$ cat src/rtl/decode_stage.sv
// decode_stage: instruction decode stage with a small decoded-entry FIFO.
//
// Instructions are decoded as they are accepted, and the buffer stores the
// decoded fields, so an accepted word appears at the output one cycle later.
//
// Handshake: a transfer happens on a rising edge where valid and ready are
// both high. The producer holds valid and its payload until that edge.
// in_ready never depends on out_ready in the same cycle.
//
// Ports:
//   clock, reset_n      single clock, asynchronous active-low reset
//   in_valid/in_ready   upstream handshake, in_insn is the raw instruction
//   flush               synchronous discard of everything buffered
//   out_valid/out_ready downstream handshake
//   out_opcode .. out_alu_op, out_imm, out_target, out_type, out_illegal
//                       decoded fields of the head entry (zero when idle)
//   decode_count        number of entries delivered downstream (wraps)
module decode_stage #(
  parameter int INSN_W = 32,
  parameter int DATA_W = 32,
  parameter int DEPTH  = 2
) (
  input  logic              clock,
  input  logic              reset_n,
  input  logic              in_valid,
  output logic              in_ready,
  input  logic [INSN_W-1:0] in_insn,
  input  logic              flush,
  output logic              out_valid,
  input  logic              out_ready,
  output logic [4:0]        out_opcode,
  output logic [4:0]        out_rd,
  output logic [4:0]        out_rs,
  output logic [4:0]        out_rt,
  output logic [4:0]        out_shamt,
  output logic [4:0]        out_alu_op,
  output logic [DATA_W-1:0] out_imm,
  output logic [26:0]       out_target,
  output logic [3:0]        out_type,
  output logic              out_illegal,
  output logic [15:0]       decode_count
);

  localparam int CNT_W = 2;
  localparam int PTR_W = 1;

  typedef struct packed {
    logic [4:0]        opcode;
    logic [4:0]        rd;
    logic [4:0]        rs;
    logic [4:0]        rt;
    logic [4:0]        shamt;
    logic [4:0]        alu_op;
    logic [DATA_W-1:0] imm;
    logic [26:0]       target;
    logic [3:0]        kind;     // one-hot {JII, JI, I, R}
    logic              illegal;
  } entry_t;

  entry_t           dec;
  entry_t           mem [DEPTH];
  entry_t           head_entry;
  logic [CNT_W-1:0] count;
  logic [PTR_W-1:0] head;
  logic [PTR_W-1:0] tail;
  logic             ready_en;  // low in reset and until the first edge after it
  logic             in_fire;
  logic             out_fire;

  function automatic logic [PTR_W-1:0] ptr_next(input logic [PTR_W-1:0] p);
    return (p == PTR_W'(DEPTH - 1)) ? '0 : p + 1'b1;
  endfunction

  // Combinational decode of the incoming word.
  always_comb begin
    dec         = '0;
    dec.opcode  = in_insn[31:27];
    dec.rd      = in_insn[26:22];
    dec.rs      = in_insn[21:17];
    dec.rt      = in_insn[16:12];
    dec.shamt   = in_insn[11:7];
    dec.alu_op  = (in_insn[31:27] == 5'b00000) ? in_insn[6:2] : 5'b00000;
    dec.imm     = DATA_W'($signed(in_insn[16:0]));
    dec.target  = in_insn[26:0];
    case (in_insn[31:27])
      5'b00000: begin
        // R-type only defines alu_op 0..7
        if (in_insn[6:2] <= 5'd7) dec.kind = 4'b0001;
        else                      dec.illegal = 1'b1;
      end
      5'b00101, 5'b00111, 5'b01000, 5'b00010, 5'b00110: dec.kind = 4'b0010;
      5'b00001, 5'b00011, 5'b10110, 5'b10101:           dec.kind = 4'b0100;
      5'b00100:                                         dec.kind = 4'b1000;
      default:                                          dec.illegal = 1'b1;
    endcase
  end

  assign in_ready = ready_en && (count < CNT_W'(DEPTH));
  assign out_valid = (count != '0);
  assign in_fire  = in_valid && in_ready;
  assign out_fire = out_valid && out_ready;

  always_ff @(posedge clock or negedge reset_n) begin
    if (!reset_n) begin
      count        <= '0;
      head         <= '0;
      tail         <= '0;
      decode_count <= '0;
      ready_en     <= 1'b0;
    end else begin
      ready_en <= 1'b1;
      if (flush) begin
        count <= '0;
        head  <= '0;
        tail  <= '0;
      end else begin
        if (in_fire) tail <= ptr_next(tail);
        if (out_fire) begin
          head         <= ptr_next(head);
          decode_count <= decode_count + 16'd1;
        end
        count <= count + CNT_W'(in_fire) - CNT_W'(out_fire);
      end
    end
  end

  // Payload storage needs no reset: it is only visible while count is nonzero.
  always_ff @(posedge clock) begin
    if (in_fire && !flush) mem[tail] <= dec;
  end

  assign head_entry = out_valid ? mem[head] : '0;

  assign out_opcode  = head_entry.opcode;
  assign out_rd      = head_entry.rd;
  assign out_rs      = head_entry.rs;
  assign out_rt      = head_entry.rt;
  assign out_shamt   = head_entry.shamt;
  assign out_alu_op  = head_entry.alu_op;
  assign out_imm     = head_entry.imm;
  assign out_target  = head_entry.target;
  assign out_type    = head_entry.kind;
  assign out_illegal = head_entry.illegal;

endmodule

$ cat config.mk
export PLATFORM = ihp-sg13g2
export DESIGN_NAME = decode_stage
export DESIGN_NICKNAME = d
export VERILOG_FILES = /design/src/rtl/decode_stage.sv
export SDC_FILE = /design/constraint.sdc
export NUM_CORES = 1
export LEC_CHECK = 0
export BUFFER_PORTS_ARGS = -buffer_cell sg13g2_buf_2
export CAP_MARGIN = 25
export CELL_PAD_IN_SITES_DETAIL_PLACEMENT = 0
export CELL_PAD_IN_SITES_GLOBAL_PLACEMENT = 1
export CORE_MARGIN = 24
export CORE_UTILIZATION = 40
export CTS_CLUSTER_DIAMETER = 150
export DETAILED_ROUTE_END_ITERATION = 10
export GPL_TIMING_DRIVEN = 0
export PLACE_DENSITY_LB_ADDON = 0.2
export SLEW_MARGIN = 20
export SYNTH_ARGS = -nofsm -noshare
export SYNTH_HDL_FRONTEND = slang
export SYNTH_SLANG_ARGS = --single-unit
$ cat constraint.sdc
create_clock -name clock -period 1.4 [get_ports clock]
set_input_delay 0.07 -clock clock [delete_from_list [all_inputs] [get_ports clock]]
set_output_delay 0.07 -clock clock [all_outputs]
set_load 0.1 [all_outputs]
-- Word-level counts from Yosys, hierarchy flattened
Memory sizes are Yosys's and may differ from the RTL's.
Index checks and enable logic that the tools add are counted.
- register bits after elaboration: 21
- bits in writable memories: 188
- output and inout bits: 112
- memories kept: 1
- input bits: 37
- word-level logic and storage cells: 52
- memories (name ; depth ; bits a word ; read ports ; clocked after memory_dff ; write ports ; RTL line ; text):
    mem ; 2 ; 94 ; 1 ; 0 ; 1 ; 61 ; entry_t mem [DEPTH];
- order comparisons: 2
- add/subtract/negate cells: 5
- bitwise gates (word level): 1
- multiplexer cells: 15
- reduce and logical (&&, ||, !) cells: 13
- eq/ne operators: 10
- operators by type and width (operator ; count):
    two-way mux 94 bit ; 1
    == test 5 x 3 -> 1 bit, second input constant ; 4
    adder 16 x 1 -> 16 bit, second input constant ; 1
    case mux 4 bit (4 select lines) ; 1
    == test 5 x 2 -> 1 bit, second input constant ; 2
    == test 5 bit, second input constant ; 2
    two-way mux 1 bit ; 10
    OR reduction 10 bit ; 1
    nonzero test 2 bit ; 3
    == test 5 x 1 -> 1 bit, second input constant ; 1
    == test 5 x 4 -> 1 bit, second input constant ; 1
    less-or-equal comparator 5 x 3 -> 1 bit, second input constant ; 1
    zero test 5 bit ; 1
    two-way mux 5 bit ; 1
    OR reduction 5 bit ; 1
    logical AND 1 bit ; 4
    OR reduction 4 bit ; 1
    adder 1 bit, second input constant ; 2
    adder 2 x 1 -> 2 bit ; 1
    less-than comparator 2 bit, second input constant ; 1
    two-way mux 2 bit ; 1
    case mux 1 bit (2 select lines) ; 1
    AND reduction 2 bit ; 1
    subtractor 2 x 1 -> 2 bit ; 1
    2 further kinds ; 2

-- Depth between registers and ports, before layout
Gate-level depths: netlist of run 1.
- depth in word-level cells: 6
- depth in mapped cells: 7
- depth with buffers taken out: 4

-- Least setup slack after synthesis of run 1
OpenSTA, ideal clock, no wires.
- path type: reg-to-output
- start point: reg head
- end point: out out_imm[17]
- data arrival time: 1.962 ns
- path buffers: 4
- setup slack: -0.632 ns
- required time: 1.330 ns
- stages on the path, launching flop included: 7
- cell sequence: dfrbpq_1 -> buf_1 -> buf_1 -> buf_1 -> nand2_1 -> a21oi_1 -> buf_1
- cells in the longest elaborated chain, start to end: 2
- RTL lines (element ; RTL line ; text):
    start: declaration ; 64 ; logic [PTR_W-1:0] head;
    start signal: assignment ; 119 ; head <= ptr_next(head);
    memory (2 x 94 bit) ; - ;
    two-way mux 94 bit ; 132 ; assign head_entry = out_valid ? mem[head] : '0;
    end: declaration ; 37 ; output logic [DATA_W-1:0] out_imm,
Every way passes these cells.

-- Worst setup path after layout of run 1
- start point: reg head
- end point: out out_imm[18]
The elaborated chain is that of the path after synthesis.

==> run summary, run 1 <==
Total die area -> 40600 sq um
WP data arrival -> 1.40 ns
Initial DRC Count -> 175
Worst R2R Start -> count[1]
Setup repair after global routing missed its margin -> true
Area growth from synthesis to layout -> 61.5%
Clk Tree Root Cell -> buf_8
Fillers -> 998
# Max-Cap Violations -> 0
Multi-input gate area -> 3650 sq um
RR Endpoint -> decode_count[14]
Register Area -> 5150 sq um
Yosys cell types -> 29
#FFs+latches synth -> 105
Top delay family on crit path -> buffers and inverters
Routed via count -> 4373
Post-DP HPWL -> 16900 um
Outcome -> finished with violations
CTS tree -> built
Clk_skew -> 0.00336 ns
Setup-failing EPs final -> 18
Antenna violations before repair -> 0
Commonest non-fill, non-tap cell in the layout -> buf_2
Element type at the critical path end -> primary output
Crit. path cell count -> 10
Worst EP required -> 1.33 ns
Clock buffer depth -> 2
CTS Sinks -> 105
PnR worst setup slack -> -0.0684 ns
PortBufs -> 144
H-tree depth -> 4
Crit path top cell by count -> buf_8
Worst Setup EP -> out_imm[18]
Total GRT Usage -> 0.0776
Final Net Count -> 873
CP Cell Sequence -> buf_8 > buf_16 > buf_16 > buf_16 > nand2b_1 > a21oi_2 > buf_1 > buf_8 > buf_8 > buf_8
Fin. max-slew vios -> 0
Mapped Cells -> 508
Largest stage delay, worst path -> 0.20 ns
Vias per Instance -> 5.20
Antenna diode count -> 0
Ys Warns -> 1
Final Cycle Share -> 1.05
Core area -> 22600 sq um
Worst skew pair latency -> 0.30 ns
Largest family of logic cells by synthesized area -> simple AND/OR/NAND/NOR gates
Rows -> 39
Peak Freq -> 0.681 GHz
Avg Cell Area, Syn -> 18.6 sq um
Crit path buffers/inverters -> 8
Leakage -> 642 nW
Starting Density -> 0.418
Worst Tran Pin Value -> 0.244 ns
# Taps -> 0
CP Class -> register to primary output
Placed cell area -> 11900 sq um
First-pass GRT wire length -> 34600 um
Crit path from -> head
Commonest cells after routing, fill and taps aside -> buf_2, dfrbpq_1, tiehi
Critical Path Slowest Stage Cell -> dfrbpq_2
Die Y -> 202 um
Top-level port count -> 149
Post-synthesis xor/xnor area fraction -> 0.0293
Die span in x -> 202 um
Simple-Gate Fraction of Synth Area -> 0.141
Cell area power density -> 669 nW/um^2
Fin crit period -> 1.47 ns
Final wirelength -> 24600 um
Overflow after GRT -> 0
Max-fanout violation count -> 1
Failing checks -> fanout limit, setup timing
Worst-path clk slew -> 0.03 ns
Worst Setup Start Kind -> register
Setup TNS -> -0.983 ns
Largest net degree at the start of global routing -> 17
Synth Cell Area -> 9430 sq um
Critical Path Fanout Max -> 5
# DRC -> 0
Global placement routability congestion -> 0.554
Avg WL per Cell -> 29.2 um
Post-synthesis compound-gate area fraction -> 0.0677
Max VDD drop -> 0.0109 V
Worst min path class -> input port to register
Routed Antenna Nets -> 0
Mux cell area share after synthesis -> 0.131
Num CTS Buffers -> 17
Main synth FF type -> dfrbpq_1
Reg2Reg Depth -> 8
Worst R2R Setup Slack -> 0.10 ns
Final instance area -> 15200 sq um
Rel. slew slack -> 0.903
Layout cell share with drive strength beyond 1 -> 0.364
Vias in the first global route -> 4695
Seq/Total Area, Yosys -> 0.546
Initial DRT Pass Iterations -> 4
Final hold violations -> 0
==> layer usage <==
metal	vias to the layer above	track usage	wire length [um]
Metal3	61	0.115	9790
Metal5	-	0	0
Metal2	2016	0.205	14300
Metal1	2296	-	-
Metal4	0	0	517
==> cells by family (layout without fill, tap and decap cells) <==
logic type             after synthesis  count (layout)
flip-flops                         105             105
AND/OR/NAND/NOR                    155             155
buffers and inverters               90             339
other                                1              85
XOR/XNOR                            19              19
multiplexers                        68              68
AO/OA/AOI/OAI                       70              70
==> state kept, by name, indices dropped and copies added (netlist names) <==
signal        flops
count             2
ready_en          1
decode_count     16
head              1
tail              1
mem              84
==> per-stage QoR <==
step	cells	util	worst slack, ns	hold WS [ns]	power (mW)
2_1_floorplan	592	-	-0.0912	0.167	6.58
3_3_place_gp	736	0.515	-0.0175	0.270	6.96
3_5_place_dp	768	0.526	-0.450	0.268	7.02
4_1_cts	832	0.644	-0.0739	0.00773	10.0
5_1_grt	841	0.674	-0.142	0.0188	10.5
6_report	841	0.674	-0.0684	0.0292	10.2
==> worst min path at each step <==
stage / from / end / slack, ns / depth (start not counted)
after floorplan: reset_n / count[0] / 0.17 / 0
after global placement: in_insn[1] / mem[1][33] / 0.27 / 2
after detailed placement: in_insn[24] / mem[1][86] / 0.27 / 2
after CTS: in_insn[27] / mem[0][89] / 0.008 / 2
after global routing: flush / decode_count[5] / 0.02 / 4
final: in_insn[27] / mem[0][89] / 0.03 / 2
==> what timing repair did <==
action                                  CTS  global route
resized for setup                       152            86
pin swaps                                 2            11
hold endpoints to repair                 63             0
hold buffers                             28             0
setup buffers                            15            10
endpoints found under the setup margin  143           133
==> cell usage after synthesis (2+ instances only) <==
master	instances	area [sq um]
dfrbpq_1	105	5140
nand2_1	72	523
buf_1	71	515
mux2_1	68	1230
a21oi_1	44	399
nand2b_1	43	390
o21ai_1	24	218
xnor2_1	14	203
nor2_1	11	79.8
buf_8	8	189
buf_2	6	54.4
nand4_1	5	54.4
xor2_1	5	72.6
and2_1	4	36.3
inv_1	4	21.8
nand3_1	4	36.3
nor2b_1	3	27.2
a22oi_1	2	21.7
and3_1	2	25.4
nor3_2	2	32.7
nor4_2	2	43.5
or3_1	2	25.4
==> power breakdown <==
| part | internal [mW] | total (mW) | switching, mW |
|---|---|---|---|
| sequential | 4.81 | 5.03 | 0.222 |
| combinational | 1.08 | 2.54 | 1.46 |
| clock | 1.73 | 2.61 | 0.886 |
| total | 7.61 | 10.2 | 2.57 |
==> final cells by class <==
type,instances,share of cell area
clock buffer,17,0.0492
timing repair buffer,227,0.248
tie,85,0.0405
sequential,105,0.338
multi-input combinational,312,0.240
inverter,4,0.00143
clock inverter,7,0.00250
buffer,84,0.0807
Power figures use the tool's default switching activity.
==> inputs of run 2 (changes only) <==
--- a/config.mk
+++ b/config.mk
@@ -7,10 +7,10 @@
 export LEC_CHECK = 0
 export BUFFER_PORTS_ARGS = -buffer_cell sg13g2_buf_2
 export CAP_MARGIN = 25
-export CELL_PAD_IN_SITES_DETAIL_PLACEMENT = 0
-export CELL_PAD_IN_SITES_GLOBAL_PLACEMENT = 1
+export CELL_PAD_IN_SITES_DETAIL_PLACEMENT = 1
+export CELL_PAD_IN_SITES_GLOBAL_PLACEMENT = 2
 export CORE_MARGIN = 24
-export CORE_UTILIZATION = 40
+export CORE_UTILIZATION = 36
 export CTS_CLUSTER_DIAMETER = 150
 export DETAILED_ROUTE_END_ITERATION = 10
 export GPL_TIMING_DRIVEN = 0
==> run 2 against run 1 <==
Effect of this change:
- the flow still finishes with violations (fanout limit, setup timing)
- combinational power hardly changed
- clock skew hardly changed
- die area is 8.4% higher
- worst hold slack worse by 0.00093 ns
- wire length is 9.7% higher
- sequential share of layout area is 0.57 points higher
- critical endpoint is now out_imm[23]
==> run summary, run 2 (synthesized netlist as in run 1, its figures left out) <==
Outcome -> finished with violations
Failing checks -> fanout limit, setup timing
Avg WL per Cell -> 32.4 um (+11%)
Crit. path cell count -> 9 (-1)
Worst min path class -> input port to register
Element type at the critical path end -> primary output
Final Net Count -> 865 (-0.92%)
Worst-path clk slew -> 0.03 ns (about the same)
Total GRT Usage -> 0.0786 (+0.00102)
Vias per Instance -> 5.26 (+1.1%)
Largest stage delay, worst path -> 0.19 ns (about the same)
Initial DRC Count -> 173 (-1.1%)
Cell area power density -> 680 nW/um^2 (+1.6%)
Register Area -> 5150 sq um (unchanged)
Final instance area -> 15000 sq um (-1.7%)
Post-DP HPWL -> 18500 um (+9.6%)
Overflow after GRT -> 0 (unchanged)
Hold Crit Depth -> 2 (unchanged)
Top flop regs -> mem x84, decode_count x16, count x2
Internal power -> 7.57 mW (-0.64%)
Final std cells w/o fill -> 833 (-0.95%)
CTS tree -> built
Fin. max-slew vios -> 0 (unchanged)
Die Y -> 210 um (+4.1%)
Final hold violations -> 0 (unchanged)
WP data arrival -> 1.43 ns (+0.03 ns)
Worst R2R Setup Slack -> 0.11 ns (about the same)
CTS Sinks -> 105 (unchanged)
Layout cell share with drive strength beyond 1 -> 0.361 (-0.00251)
H-tree depth -> 4 (unchanged)
Critical Path Slowest Stage Cell -> dfrbpq_2
Fin crit period -> 1.50 ns (+0.0268 ns)
Crit path top cell by count -> buf_16
First-pass GRT wire length -> 38400 um (+11%)
Clk_skew -> 0.00370 ns (+0.000348 ns)
Vias in the first global route -> 4824 (+2.7%)
CP Cell Sequence -> buf_8 > buf_16 > buf_16 > buf_16 > nand2b_1 > a21oi_2 > buf_8 > buf_8 > buf_16
Max-fanout violation count -> 1 (unchanged)
CP Class -> register to primary output
Peak Freq -> 0.669 GHz (-1.8%)
Top delay family on crit path -> buffers and inverters
Clock buffer depth -> 2 (unchanged)
Core area -> 25700 sq um (+14%)
Antenna violations before repair -> 0 (unchanged)
Worst skew pair latency -> 0.30 ns (about the same)
Rows -> 42 (+7.7%)
Sw Ratio -> 0.257 (+0.00396)
Commonest cells after routing, fill and taps aside -> buf_2, dfrbpq_1, tiehi
Initial DRT Pass Iterations -> 4 (unchanged)
Starting Density -> 0.367 (-0.0505)
Die span in x -> 210 um (+4.1%)
# Max-Cap Violations -> 0 (unchanged)
Reg2Reg Depth -> 8 (unchanged)
Fillers -> 1530 (+53%)
Sw power -> 2.61 mW (+1.5%)
Worst Tran Pin Value -> 0.243 ns (-0.000897 ns)
PortBufs -> 144 (unchanged)
Placed cell area -> 11900 sq um (about the same)
Rel. slew slack -> 0.903 (about the same)
Commonest non-fill, non-tap cell in the layout -> buf_2
Setup-failing EPs final -> 24 (+6)
Critical Path Fanout Max -> 8 (+3)
Max FFs per register -> 84 (unchanged)
Final Cycle Share -> 1.07 (+0.0192)
Area growth from synthesis to layout -> 58.8%
Reg power frac -> 0.495 (about the same)
Setup repair after global routing missed its margin -> true
Worst EP required -> 1.33 ns (about the same)
Num CTS Buffers -> 17 (unchanged)
Clk Tree Root Cell -> buf_8
# DRC -> 0 (unchanged)
Crit path buffers/inverters -> 7 (-1)
Top-level port count -> 149 (unchanged)
Final wirelength -> 27000 um (+9.7%)
Total die area -> 44000 sq um (+8.4%)
Routed via count -> 4381 (+0.18%)
Combinational power share -> 0.247 (-0.003)
Multi-input gate area -> 3650 sq um (about the same)
Worst Setup Start Kind -> register
# Taps -> 0 (unchanged)
Reg with most FFs -> mem
Largest net degree at the start of global routing -> 17 (unchanged)
Dpl cells -> 769 (+0.13%)
PnR worst setup slack -> -0.0952 ns (-0.0268 ns)
Global placement routability congestion -> 0.591 (+6.7%)
Antenna diode count -> 0 (unchanged)
Routed Antenna Nets -> 0 (unchanged)
Leakage -> 765 nW (+19%)
Max VDD drop -> 0.0109 V (+0.38%)
Clock power frac -> 0.258 (+0.002)
## run 2: changes by cell type in the layout (fill, tap and decap cells not counted), sizes merged
| cell | change |
|---|---|
| buf | -7 |
| dlygate4sd3 | -1 |
## run 2: routing by layer
layer	vias up	GRT usage	routed length, um
Metal5	-	0	0
Metal3	42	0.116	10900
Metal4	0	0	311
Metal2	2069	0.208	15800
Metal1	2270	-	-
## run 2: power groups by stage
| stage | clock [mW] | sequential [mW] | combinational (mW) |
|---|---|---|---|
| 6_report | 2.63 | 5.04 | 2.52 |
| 5_1_grt | 2.79 | 5.08 | 2.63 |
| 3_3_place_gp | 0 | 5.03 | 1.94 |
| 4_1_cts | 2.68 | 5.02 | 2.38 |
| 2_1_floorplan | 0 | 5.14 | 1.44 |
| 3_5_place_dp | 0 | 5.06 | 1.99 |
## run 2: repair_timing
action,4_1_cts,5_1_grt
pin swaps,4,8
gates resized for setup,152,63
setup buffers,11,9
endpoints found under the setup margin,143,127
hold buffers,27,0
endpoints found under the hold margin,64,0
## run 2: final cells by class
class                           instances  area share
Buffer                                 80      0.0765
Clock buffer                           17      0.0501
Clock inverter                          7     0.00255
Inverter                                4     0.00145
Multi-Input combinational cell        312       0.244
Sequential cell                       105       0.344
Tie cell                               85      0.0412
Timing Repair Buffer                  223       0.240
## run 2: worst paths after layout
kind                        startpoint          endpoint
setup reg to reg              count[1]        mem[0][76]
min in group asynchronous      reset_n          ready_en
setup / recovery                  head       out_imm[23]
hold / removal             in_insn[27]        mem[0][89]
hold reg to reg             mem[0][66]        mem[0][66]
max in group asynchronous      reset_n  decode_count[14]
## run 2: through the flow
| stage | hold WS (ns) | setup WS (ns) | setup TNS (ns) | util | power (mW) |
|---|---|---|---|---|---|
| floorplan | 0.167 | -0.0912 | -1.37 | - | 6.58 |
| global placement | 0.269 | -0.0184 | -0.245 | 0.453 | 6.97 |
| detailed placement | 0.271 | -0.450 | -15.09 | 0.462 | 7.05 |
| CTS | 0.0118 | -0.0917 | -1.36 | 0.564 | 10.1 |
| global route | 0.0111 | -0.181 | -4.60 | 0.583 | 10.5 |
| finish | 0.0283 | -0.0952 | -1.72 | 0.583 | 10.2 |
==> inputs of run 3 (changes only) <==
--- a/config.mk
+++ b/config.mk
@@ -15,6 +15,7 @@
 export DETAILED_ROUTE_END_ITERATION = 10
 export GPL_TIMING_DRIVEN = 0
 export PLACE_DENSITY_LB_ADDON = 0.2
+export SETUP_SLACK_MARGIN = 0.4
 export SLEW_MARGIN = 20
 export SYNTH_ARGS = -nofsm -noshare
 export SYNTH_HDL_FRONTEND = slang
==> run 3 against run 2 <==
Effect of this change:
- the run still ends with fanout limit, setup timing unresolved
- largest power group unchanged
- first-iteration DRC count grew 63%
- cell count up 6.8%
- via count increased by 15%
- sequential cell count did not move
- die area did not move
- non-clock buffer count up 49
- sequential share of layout area is 7.8 points lower
- worst hold slack better by 0.0030 ns
==> run summary, run 3 (synthesized netlist as in run 1, its figures left out) <==
H-tree depth -> 4 (unchanged)
Reg2Reg Depth -> 9 (+1)
Worst min path class -> input port to register
CTS tree -> built
Cell area power density -> 586 nW/um^2 (-14%)
Top flop regs -> mem x84, decode_count x16, count x2
Core area -> 25700 sq um (unchanged)
Routed via count -> 5058 (+15%)
Element type at the critical path end -> primary output
Setup repair after global routing missed its margin -> true
Routed Antenna Nets -> 0 (unchanged)
CP Class -> register to primary output
Worst-path clk slew -> 0.03 ns (about the same)
Die span in x -> 210 um (unchanged)
Largest net degree at the start of global routing -> 17 (unchanged)
Clk Tree Root Cell -> buf_8
RR Endpoint -> mem[0][93]
Initial DRC Count -> 282 (+63%)
Dpl cells -> 768 (-0.13%)
Layout cell share with drive strength beyond 1 -> 0.476 (+0.115)
Crit path top cell by count -> buf_16
Rows -> 42 (unchanged)
Fin. max-slew vios -> 0 (unchanged)
Post-DP HPWL -> 19100 um (+3.2%)
Antenna diode count -> 0 (unchanged)
Worst EP required -> 1.33 ns (about the same)
Failing checks -> fanout limit, setup timing
Peak Freq -> 0.633 GHz (-5.3%)
Largest stage delay, worst path -> 0.19 ns (about the same)
Fin crit period -> 1.58 ns (+0.0835 ns)
Worst skew pair latency -> 0.30 ns (about the same)
Final hold violations -> 0 (unchanged)
WHS Endpoint -> count[1]
Final Net Count -> 914 (+5.7%)
Outcome -> finished with violations
# Taps -> 0 (unchanged)
CP Cell Sequence -> buf_8 > buf_16 > buf_16 > buf_16 > buf_16 > nand2b_1 > a21oi_2 > buf_8 > buf_1 > buf_2 > buf_8 > buf_16
Reg with most FFs -> mem
Rel. slew slack -> 0.900 (-0.00268)
Setup-failing EPs final -> 77 (+220%)
Commonest cells after routing, fill and taps aside -> buf_8, buf_16, dfrbpq_1
PortBufs -> 144 (unchanged)
WP data arrival -> 1.51 ns (+0.08 ns)
# DRC -> 0 (unchanged)
Final Cycle Share -> 1.13 (+0.0597)
# Max-Cap Violations -> 0 (unchanged)
Clock buffer depth -> 2 (unchanged)
Initial DRT Pass Iterations -> 4 (unchanged)
Total GRT Usage -> 0.0934 (+0.0148)
Num CTS Buffers -> 17 (unchanged)
Critical Path Fanout Max -> 5 (-3)
Worst R2R Start -> count[1]
Worst R2R Setup Slack -> 0.13 ns (+0.02 ns)
Total die area -> 44000 sq um (unchanged)
Max-fanout violation count -> 1 (unchanged)
CTS Sinks -> 105 (unchanged)
Worst Setup Start Kind -> register
Worst Tran Pin Value -> 0.250 ns (+0.00672 ns)
Avg WL per Cell -> 42.2 um (+30%)
Dpl ws -> -0.547 ns (-0.0967 ns)
Hold Slack -> 0.0313 ns (+0.00302 ns)
Global placement routability congestion -> 0.593 (+0.24%)
Max FFs per register -> 84 (unchanged)
Top-level port count -> 149 (unchanged)
Hold Crit Depth -> 3 (+1)
Overflow after GRT -> 0 (unchanged)
Area growth from synthesis to layout -> 106%
Starting Density -> 0.367 (unchanged)
Final wirelength -> 37500 um (+39%)
Die Y -> 210 um (unchanged)
Vias in the first global route -> 5211 (+8.0%)
First-pass GRT wire length -> 45100 um (+17%)
Vias per Instance -> 5.68 (+8.1%)
Leakage -> 610 nW (-20%)
HP Start -> out_ready
PnR worst setup slack -> -0.179 ns (-0.0835 ns)
Critical Path Slowest Stage Cell -> dfrbpq_2
Max VDD drop -> 0.0116 V (+6.7%)
Antenna violations before repair -> 0 (unchanged)
Commonest non-fill, non-tap cell in the layout -> buf_8
Clk_skew -> 0.00484 ns (+0.00113 ns)
Final std cells w/o fill -> 890 (+6.8%)
run 3: worst max-delay path, delay by kind of cell (launching register included):
family / cells / cell delay, ns
simple gates: 1 / 0.09
flops: 1 / 0.19
buf+inv: 10 / 0.83
compound gates: 1 / 0.09
run 3: layer usage:
metal,wire length [um],global-route usage,part of all wire
Metal4,814,0.000790,0.022
Metal5,0,0,0
Metal3,14300,0.133,0.38
Metal2,22400,0.254,0.60
run 3: through the flow:
stage                     utilization  power (mW)  TNS [ns]  cell area (sq um)
after detailed placement        0.490        7.24    -20.83              12600
after global routing            0.757        11.7    -13.06              19400
after global placement          0.481        7.14         0              12400
final                           0.757        11.4     -6.35              19400
after floorplan                     -        6.77    -0.609              11100
after CTS                       0.707        10.9     -1.90              18200
run 3: how the worst max path moves through the flow:
stage / cells past startpoint / slack [ns] / to / startpoint
6_report: 12 / -0.18 / out_imm[18] / head
5_1_grt: 12 / -0.26 / out_imm[18] / head
4_1_cts: 12 / -0.12 / out_imm[29] / head
3_5_place_dp: 12 / -0.55 / out_imm[29] / head
3_3_place_gp: 7 / 0.09 / out_imm[23] / head
2_1_floorplan: 6 / -0.04 / out_imm[17] / head
run 3: repair_timing:
action                                  in CTS  in global routing
hold buffers                                29                  0
pin swaps                                   57                 46
setup buffers                               24                 37
endpoints found under the hold margin       66                  0
endpoints found under the setup margin     189                193
gates resized for setup                    430                 81
run 3: area by class of cell:
| type | instances | area [sq um] |
|---|---|---|
| plain buffers | 86 | 2260 |
| clock buffers | 25 | 807 |
| clock inverters | 7 | 38.1 |
| fillers | 1257 | 6230 |
| inverters | 4 | 27.2 |
| multi-input cells | 312 | 3900 |
| flip-flops and latches | 105 | 5170 |
| tie cells | 85 | 617 |
| repair buffers | 266 | 6640 |
run 3: report_power, final:
group | internal, mW | switching [mW]
logic | 1.71 | 1.77
registers | 4.82 | 0.308
clock network | 1.79 | 0.993
total | 8.32 | 3.07
